[config.mk]
export PLATFORM = asap7
export DESIGN_NAME = act_pwl_stream
export DESIGN_NICKNAME = d
export VERILOG_FILES = /design/src/rtl/act_pwl_stream.sv
export SDC_FILE = /design/constraint.sdc
export NUM_CORES = 1
export LEC_CHECK = 0
export BUFFER_PORTS_ARGS = -buffer_cell BUFx2_ASAP7_75t_R
export CORE_MARGIN = 1.2
export CORE_UTILIZATION = 60
export CORNER = TC
export DETAILED_ROUTE_END_ITERATION = 7
export PLACE_DENSITY = 0.91
export SETUP_SLACK_MARGIN = 10.0
export SYNTH_ARGS = -nofsm -noshare
export SYNTH_HDL_FRONTEND = slang
export SYNTH_SLANG_ARGS = --single-unit
[constraint.sdc]
# times in ps, capacitances in fF
create_clock -name clk -period 430 [get_ports clk]
set_input_delay 64.5 -clock clk [delete_from_list [all_inputs] [get_ports clk]]
set_output_delay 64.5 -clock clk [all_outputs]
set_load 3 [all_outputs]
[src/rtl/act_pwl_stream.sv]
// Multi-lane piecewise-linear activation (sigmoid, tanh, ReLU, bypass) on a 3-stage valid/ready pipeline.
// Tanh reuses the sigmoid curve through tanh(x) = 2*sigmoid(2x) - 1, so stage 1 doubles |x| for tanh.
module act_pwl_stream #(
   parameter int LANES   = 2,
   parameter int DATA_W  = 8,
   parameter int FRAC_IN = 4,
   parameter int OUT_W   = 8
) (
   input  logic                     clk,
   input  logic                     reset,
   input  logic                     in_valid,
   output logic                     in_ready,
   input  logic [1:0]               in_mode,
   input  logic [LANES*DATA_W-1:0]  x_in,
   output logic                     out_valid,
   input  logic                     out_ready,
   output logic [LANES*OUT_W-1:0]   y_out,
   output logic [1:0]               out_mode,
   output logic [15:0]              sample_count
);

   localparam int MW = DATA_W + 1;
   localparam int SW = OUT_W + 1;
   localparam int AW = DATA_W + OUT_W + 9;
   localparam int CW = DATA_W + OUT_W + 3;
   localparam int FS = FRAC_IN + 5;

   // Segment breakpoints in input units; offsets carry FS fractional bits.
   localparam logic [AW-1:0] M_ONE   = AW'(1) << FRAC_IN;
   localparam logic [AW-1:0] M_KNEE  = AW'(19) << (FRAC_IN - 3);
   localparam logic [AW-1:0] M_SAT   = AW'(5) << FRAC_IN;
   localparam logic [AW-1:0] C_LO    = AW'(1) << (FS - 1);
   localparam logic [AW-1:0] C_MID   = AW'(5) << (FS - 3);
   localparam logic [AW-1:0] C_HI    = AW'(27) << (FS - 5);
   localparam logic [AW-1:0] S_ONE_W = AW'(1) << OUT_W;
   localparam logic [SW-1:0] S_ONE   = SW'(1) << OUT_W;
   localparam logic signed [CW-1:0] Y_MAX  = {{(CW-OUT_W+1){1'b0}}, {(OUT_W-1){1'b1}}};
   localparam logic signed [CW-1:0] Y_MIN  = -Y_MAX - CW'(1);
   localparam logic signed [CW-1:0] T_MIN  = -Y_MAX;
   localparam logic signed [CW-1:0] Y_HALF = {{(CW-OUT_W){1'b0}}, 1'b1, {(OUT_W-1){1'b0}}};

   logic                 v1_q, v2_q, v3_q;
   logic                 s1_en, s2_en, s3_en;
   logic [1:0]           mode1_q, mode2_q, out_mode_q;
   logic                 sign1_d [LANES];
   logic                 sign1_q [LANES];
   logic                 sign2_q [LANES];
   logic [MW-1:0]        abs1    [LANES];
   logic [MW-1:0]        mag1_d  [LANES];
   logic [MW-1:0]        mag1_q  [LANES];
   logic [MW-1:0]        mag2_q  [LANES];
   logic [AW-1:0]        m2      [LANES];
   logic [AW-1:0]        lin2    [LANES];
   logic [AW-1:0]        scl2    [LANES];
   logic [SW-1:0]        s2_d    [LANES];
   logic [SW-1:0]        s2_q    [LANES];
   logic [SW-1:0]        q3      [LANES];
   logic signed [CW-1:0] t3      [LANES];
   logic signed [CW-1:0] rx3     [LANES];
   logic [LANES*OUT_W-1:0] y_d, y_out_q;
   logic [15:0]          cnt_q;

   assign s3_en    = !v3_q || out_ready;
   assign s2_en    = !v2_q || s3_en;
   assign s1_en    = !v1_q || s2_en;
   assign in_ready = !reset && s1_en;

   assign out_valid    = v3_q;
   assign y_out        = y_out_q;
   assign out_mode     = out_mode_q;
   assign sample_count = cnt_q;

   always_comb begin
      for (int l = 0; l < LANES; l++) begin
         sign1_d[l] = x_in[l*DATA_W + DATA_W - 1];
         abs1[l]    = sign1_d[l] ? -{sign1_d[l], x_in[l*DATA_W +: DATA_W]}
                                 :  {sign1_d[l], x_in[l*DATA_W +: DATA_W]};
         mag1_d[l]  = (in_mode == 2'd1) ? {abs1[l][MW-2:0], 1'b0} : abs1[l];
      end
   end

   always_comb begin
      for (int l = 0; l < LANES; l++) begin
         m2[l] = {{(AW-MW){1'b0}}, mag1_q[l]};
         if (m2[l] < M_ONE) begin
            lin2[l] = (m2[l] << 3) + C_LO;
         end else if (m2[l] < M_KNEE) begin
            lin2[l] = (m2[l] << 2) + C_MID;
         end else begin
            lin2[l] = m2[l] + C_HI;
         end
         scl2[l] = (lin2[l] << OUT_W) >> FS;
         s2_d[l] = (m2[l] >= M_SAT || scl2[l] > S_ONE_W) ? S_ONE : scl2[l][SW-1:0];
      end
   end

   always_comb begin
      y_d = '0;
      for (int l = 0; l < LANES; l++) begin
         q3[l]  = sign2_q[l] ? (S_ONE - s2_q[l]) : s2_q[l];
         t3[l]  = $signed({{(CW-SW){1'b0}}, q3[l]}) - Y_HALF;
         rx3[l] = sign2_q[l] ? -$signed({{(CW-MW){1'b0}}, mag2_q[l]})
                             :  $signed({{(CW-MW){1'b0}}, mag2_q[l]});
         case (mode2_q)
            2'd0: y_d[l*OUT_W +: OUT_W] = q3[l][OUT_W] ? {OUT_W{1'b1}} : q3[l][OUT_W-1:0];
            2'd1: begin
               if (t3[l] > Y_MAX)      y_d[l*OUT_W +: OUT_W] = Y_MAX[OUT_W-1:0];
               else if (t3[l] < T_MIN) y_d[l*OUT_W +: OUT_W] = T_MIN[OUT_W-1:0];
               else                    y_d[l*OUT_W +: OUT_W] = t3[l][OUT_W-1:0];
            end
            default: begin
               // ReLU and bypass share the saturating resize; ReLU just zeroes negatives.
               if (mode2_q == 2'd2 && sign2_q[l]) y_d[l*OUT_W +: OUT_W] = '0;
               else if (rx3[l] > Y_MAX)           y_d[l*OUT_W +: OUT_W] = Y_MAX[OUT_W-1:0];
               else if (rx3[l] < Y_MIN)           y_d[l*OUT_W +: OUT_W] = Y_MIN[OUT_W-1:0];
               else                               y_d[l*OUT_W +: OUT_W] = rx3[l][OUT_W-1:0];
            end
         endcase
      end
   end

   always_ff @(posedge clk or posedge reset) begin
      if (reset) begin
         v1_q       <= 1'b0;
         v2_q       <= 1'b0;
         v3_q       <= 1'b0;
         mode1_q    <= '0;
         mode2_q    <= '0;
         out_mode_q <= '0;
         y_out_q    <= '0;
         cnt_q      <= '0;
         for (int l = 0; l < LANES; l++) begin
            sign1_q[l] <= 1'b0;
            sign2_q[l] <= 1'b0;
            mag1_q[l]  <= '0;
            mag2_q[l]  <= '0;
            s2_q[l]    <= '0;
         end
      end else begin
         if (s1_en) v1_q <= in_valid;
         if (s1_en && in_valid) begin
            mode1_q <= in_mode;
            for (int l = 0; l < LANES; l++) begin
               sign1_q[l] <= sign1_d[l];
               mag1_q[l]  <= mag1_d[l];
            end
         end
         if (s2_en) v2_q <= v1_q;
         if (s2_en && v1_q) begin
            mode2_q <= mode1_q;
            for (int l = 0; l < LANES; l++) begin
               sign2_q[l] <= sign1_q[l];
               mag2_q[l]  <= mag1_q[l];
               s2_q[l]    <= s2_d[l];
            end
         end
         if (s3_en) v3_q <= v2_q;
         if (s3_en && v2_q) begin
            y_out_q    <= y_d;
            out_mode_q <= mode2_q;
         end
         if (v3_q && out_ready) cnt_q <= cnt_q + 16'd1;
      end
   end

endmodule

==> After elaboration in Yosys (flattened, before gate mapping) <==
Index checks and enable logic that the tools add are counted.
W data, S select, Z words.
{ "op_classes": {"addsub": 15, "magnitude_cmp": 16, "eq_ne": 3, "mux": 28, "n_reduce_logical": 17} }
{ "op_table": {"columns": ["operator", "count"], "rows": [
  ["$mux W8", 12],
  ["$mux W9", 8],
  ["$gt A19 B8 Y1 const B", 2],
  ["$lt A19 B8 Y1 const B", 2],
  ["$mux W19", 2],
  ["$neg A9 Y19", 2],
  ["$gt A16 B9 Y1 const B", 2],
  ["$pmux W8 S2", 2],
  ["$add A12 B9 Y13 const B", 2],
  ["$mux W13", 2],
  ["$add A11 B9 Y12 const B", 2],
  ["$mux W12", 2],
  ["$add A9 B9 Y10 const B", 2],
  ["$gt A10 B8 Y1 const B", 2],
  ["$lt A10 B8 Y1 const B", 2],
  ["$sub A9 B8 Y10 const B", 2],
  ["$ge A9 B7 Y1 const B", 2],
  ["$lt A9 B5 Y1 const B", 2],
  ["$lt A9 B6 Y1 const B", 2],
  ["$neg A9 Y9", 2],
  ["$sub A9 B9 Y9 const A", 2],
  ["$add A16 B1 Y16 const B", 1],
  ["$logic_and A1 B1 Y1", 7],
  ["$logic_or A1 B1 Y1", 5],
  ["other kinds (4)", 8]
]} }
{ "word_totals": {"register_bits": 99, "input_bits": 22} }

==> Longest topological paths before layout <==
{ "logic_depth": {"word_depth": 7, "depth_mapped": 7} }

==> Worst setup path before layout <==
No wires, ideal clock.
{ "synth_path": {"kind": "reg2reg", "startpoint": "register v3_q (netlist: out_valid)", "endpoint": "register cnt_q[15] (netlist: sample_count[15])", "setup_time_ps": 27.8, "arrival_time_ps": 292.1, "path_slack_ps": 110.1, "path_stages_with_launch": 7, "path_buffers": 1, "cell_sequence": "DFFASRHQNx1 > OR2x2 > OR5x1 > BUFx6f > OR5x1 > OR3x1 > XNOR2x1"} }
{ "synth_via": {"elab_chain_len": 1} }
{ "synth_lines": {"columns": ["element", "line", "source"], "rows": [
  ["from (decl)", "42", "logic v1_q, v2_q, v3_q;"],
  ["from (signal assigned)", "157", "if (s3_en) v3_q <= v2_q;"],
  ["$logic_and A1 B1 Y1", "162", "if (v3_q && out_ready) cnt_q <= cnt_q + 16'd1;"],
  ["to (signal assigned)", "162", null],
  ["to (decl)", "61", "logic [15:0] cnt_q;"]
]} }
No other way between the ends.
A chain may end at the register's enable or synchronous reset.

==> Worst setup path in the final report <==
{ "layout_path": {"startpoint": "register v3_q (netlist: out_valid)", "endpoint": "output in_ready"} }
{ "layout_via": {"elab_chain_len": 5} }
{ "layout_lines": {"columns": ["element", "line", "source"], "rows": [
  ["$logic_not A1 Y1", "63", "assign s3_en = !v3_q || out_ready;"],
  ["$logic_or A1 B1 Y1", "63", null],
  ["$logic_or A1 B1 Y1", "64", "assign s2_en = !v2_q || s3_en;"],
  ["$logic_or A1 B1 Y1", "65", "assign s1_en = !v1_q || s2_en;"],
  ["$logic_and A1 B1 Y1", "66", "assign in_ready = !reset && s1_en;"],
  ["to (decl)", "12", "output logic in_ready,"]
]} }
No other way between the ends.

==> flow_summary.ini <==
[layout]
num_antenna_cells = 0
nets = 810
drive_gt1_share_pct = 31.3
postLayoutCoreUtil_pct = 70.1
syn2layout_area_growth_pct = 12.3

[job]
drv_cap = 0

[critical_path]
worst-setup-path-type = reg2out
cp-end-kind = output pin
reg2reg_from = out_valid
rrSetupSlack_ps = 88
arrival_ps = 293
required_ps = 366
crit_path_max_fanout = 10
start_kind = flip-flop
r2r-end = s2_q[11]
reg2reg_depth = 6

[routing]
wl_per_cell_um = 1.84
routed_wirelength_mm = 1.62
final_antenna_net_count = 0
num_vias = 6397
route.detailed.drc = 0
drt_iter0_drc = 151
dr_wl_m4_um = 205
wl_m3_um = 827
wl_m2_um = 559
via_per_inst = 7.26
drt_pass1_iterations = 6

[clock_tree]
path_clk_slew_ps = 27
numCtsBuffers = 9
cts_setup_buffers = 0
cts_resized = 0
clock_sinks = 99
cts_buffer_depth = 2
hold_buffers = 0
h-tree-depth = 3
cts_root_buffer = BUFx4
clk_latency_ps = 68
cts_tree = done

[power_and_ir_drop]
power_frac_comb_pct = 46.3
peakVddDrop_mv = 3.04
p_int_uw = 658
leakagePower_uw = 0.0652
clockPowerShare_pct = 13.7
p_sw_share_pct = 39.9
p_sw_uw = 437
power.density_nw_per_um2 = 10800
power_frac_seq_pct = 39.9

[timing]
setup_viol = 0
maxSlewViolCount = 0
clock_skew_ps = 4.62
period_minus_slack_ps = 358
worstMarginPinSlew_ps = 173
setup_ws_ps = 72.2
finalSetupTns_ps = 0
clock.fmax_ghz = 2.79
period_share_pct = 83.2
slew_headroom_pct = 45.9
finalHoldViolCount = 0
rsz0062_at_grt = no

[logic_synthesis]
ys_warn_count = 1
ys.flop_type = DFFASRHQNx1
syn_avg_cell_area_um2 = 0.140
synth_seq_cells = 99
synthCells = 648
synth.top_cells.by_area = DFFASRHQNx1 (41%), OA21x2 (7.3%), XNOR2x2 (6.4%)
synth_area_um2 = 90.6
postSynth.asyncResetShare_pct = 100
seq_area_frac_synth_pct = 41.4
yosysTopAreaCell = DFFASRHQNx1
synth.distinct_cells = 35
yosysTopAreaCellShare_pct = 41.4

[placement]
io_buffers = 57
post-place-ws_ps = 90.1
gp_congestion = 0.596
dp_hpwl_mm = 1.26

[grt]
grt_pass1_wl_mm = 2.65
grt_pass1_vias = 5751
grt-ovfl-total = 0
grt_max_degree = 56
grt.total_usage_pct = 9.22

[die]
start_util_pct = 62.5
io_pins = 58
die_h_um = 14.7
core_area_um2 = 145
chipWidth_um = 14.7
die-area_um2 = 216
rows = 44

[worst_hold_path]
hold_class = in2reg
min_path_cells = 2
worstHoldStart = out_ready
min_to = out_valid

[run_status]
status = finished, final reports clean
critical path: stages (launching register included):
cell	delay [ps]
DFFASRHQNx1	84
OR3x1	69
NOR2x1	30
NOR2x1	15
BUFx2	25
flip-flops by register name, summed over array words and instances, names as in the netlist:
signal and flops:
v1_q 1, sign2_q 2, out_valid 1, mode2_q 2, mode1_q 2, s2_q 18
sign1_q 2, sample_count 16, y_out 16, v2_q 1, mag2_q 18, m2 18
out_mode 2
Yosys cell counts (20+ instances only):
master	count
AO21x1	40
XNOR2x2	36
BUFx2	32
INVx1	75
OAI21x1	31
AND2x2	34
NAND2x1	38
AND3x1	24
DFFASRHQNx1	99
NOR2x1	20
OR3x1	31
OA21x2	65
layout make-up:
class / instances / area [µm²]
Timing Repair Buffer: 64 / 4.83
Fill cell: 705 / 43.3
Multi-Input combinational cell: 440 / 47.2
Tap cell: 88 / 2.57
Clock inverter: 5 / 0.627
Clock buffer: 11 / 1.27
Sequential cell: 99 / 37.5
Inverter: 75 / 3.31
Tie cell: 99 / 4.33
worst max-delay path by stage:
stage	startpoint	endpoint	slack (ps)	depth (start not counted)
finish	out_valid	in_ready	72	4
global route	out_valid	in_ready	61	4
CTS	out_valid	in_ready	74	4
detailed placement	out_ready	s2_q[11]	90	7
global placement	out_ready	s2_q[11]	96	7
floorplan	reset	m2[0]	103	1
through the flow:
step | hold slack [ps] | std cells | cell area (µm²) | power, µW
after floorplan | 55.2 | 746 | 94.8 | 864
after global placement | 57.4 | 865 | 99.8 | 937
after detailed placement | 57.6 | 865 | 99.8 | 949
after CTS | 12.3 | 881 | 102 | 1090
after global routing | 10.2 | 881 | 102 | 1130
final | 13.4 | 881 | 102 | 1100
power by group through the flow:
stage               clock [µW]  sequential (µW)  combinational [µW]
floorplan                    0              415                 449
global placement             0              441                 496
detailed placement           0              444                 505
CTS                        151              436                 507
global route               160              443                 530
finish                     151              437                 508
logic make-up (layout without fill, tap and decap cells):
logic type      Yosys count  after routing  share of synthesized area (%)
flops                    99             99                           41.4
buf+inv                 108            155                           6.36
other cells               1             99                         0.0483
xor+xnor                 41             41                           7.28
compound gates          198            198                           24.4
simple gates            200            200                           20.4
fa+ha+maj                 1              1                          0.145
layout by cell type (no fill, tap or decap), drive strengths merged, types with 7 or more instances in the layout:
master / netlist / routed
AND4: 15 / 15
DFFASRHQN: 99 / 99
BUF: 33 / 75
OR3: 31 / 31
OR2: 13 / 13
AND3: 24 / 24
AO221: 8 / 8
OA211: 10 / 10
AOI21: 15 / 15
AND2: 34 / 34
AO21: 40 / 40
TIEHI: 1 / 99
OA21: 65 / 65
NAND2: 38 / 38
OAI21: 31 / 31
INV: 75 / 79
XNOR2: 37 / 37
AND5: 7 / 7
AO32: 10 / 10
NOR2: 20 / 20
OR4: 10 / 10
metal layers:
metal,global-route usage [%],share of wire (%)
M6,0,0
M3,18.9,51
M7,0,0
M2,21.1,34
M4,2.58,13
M5,2.34,1.8
Power figures use the tool's default switching activity.
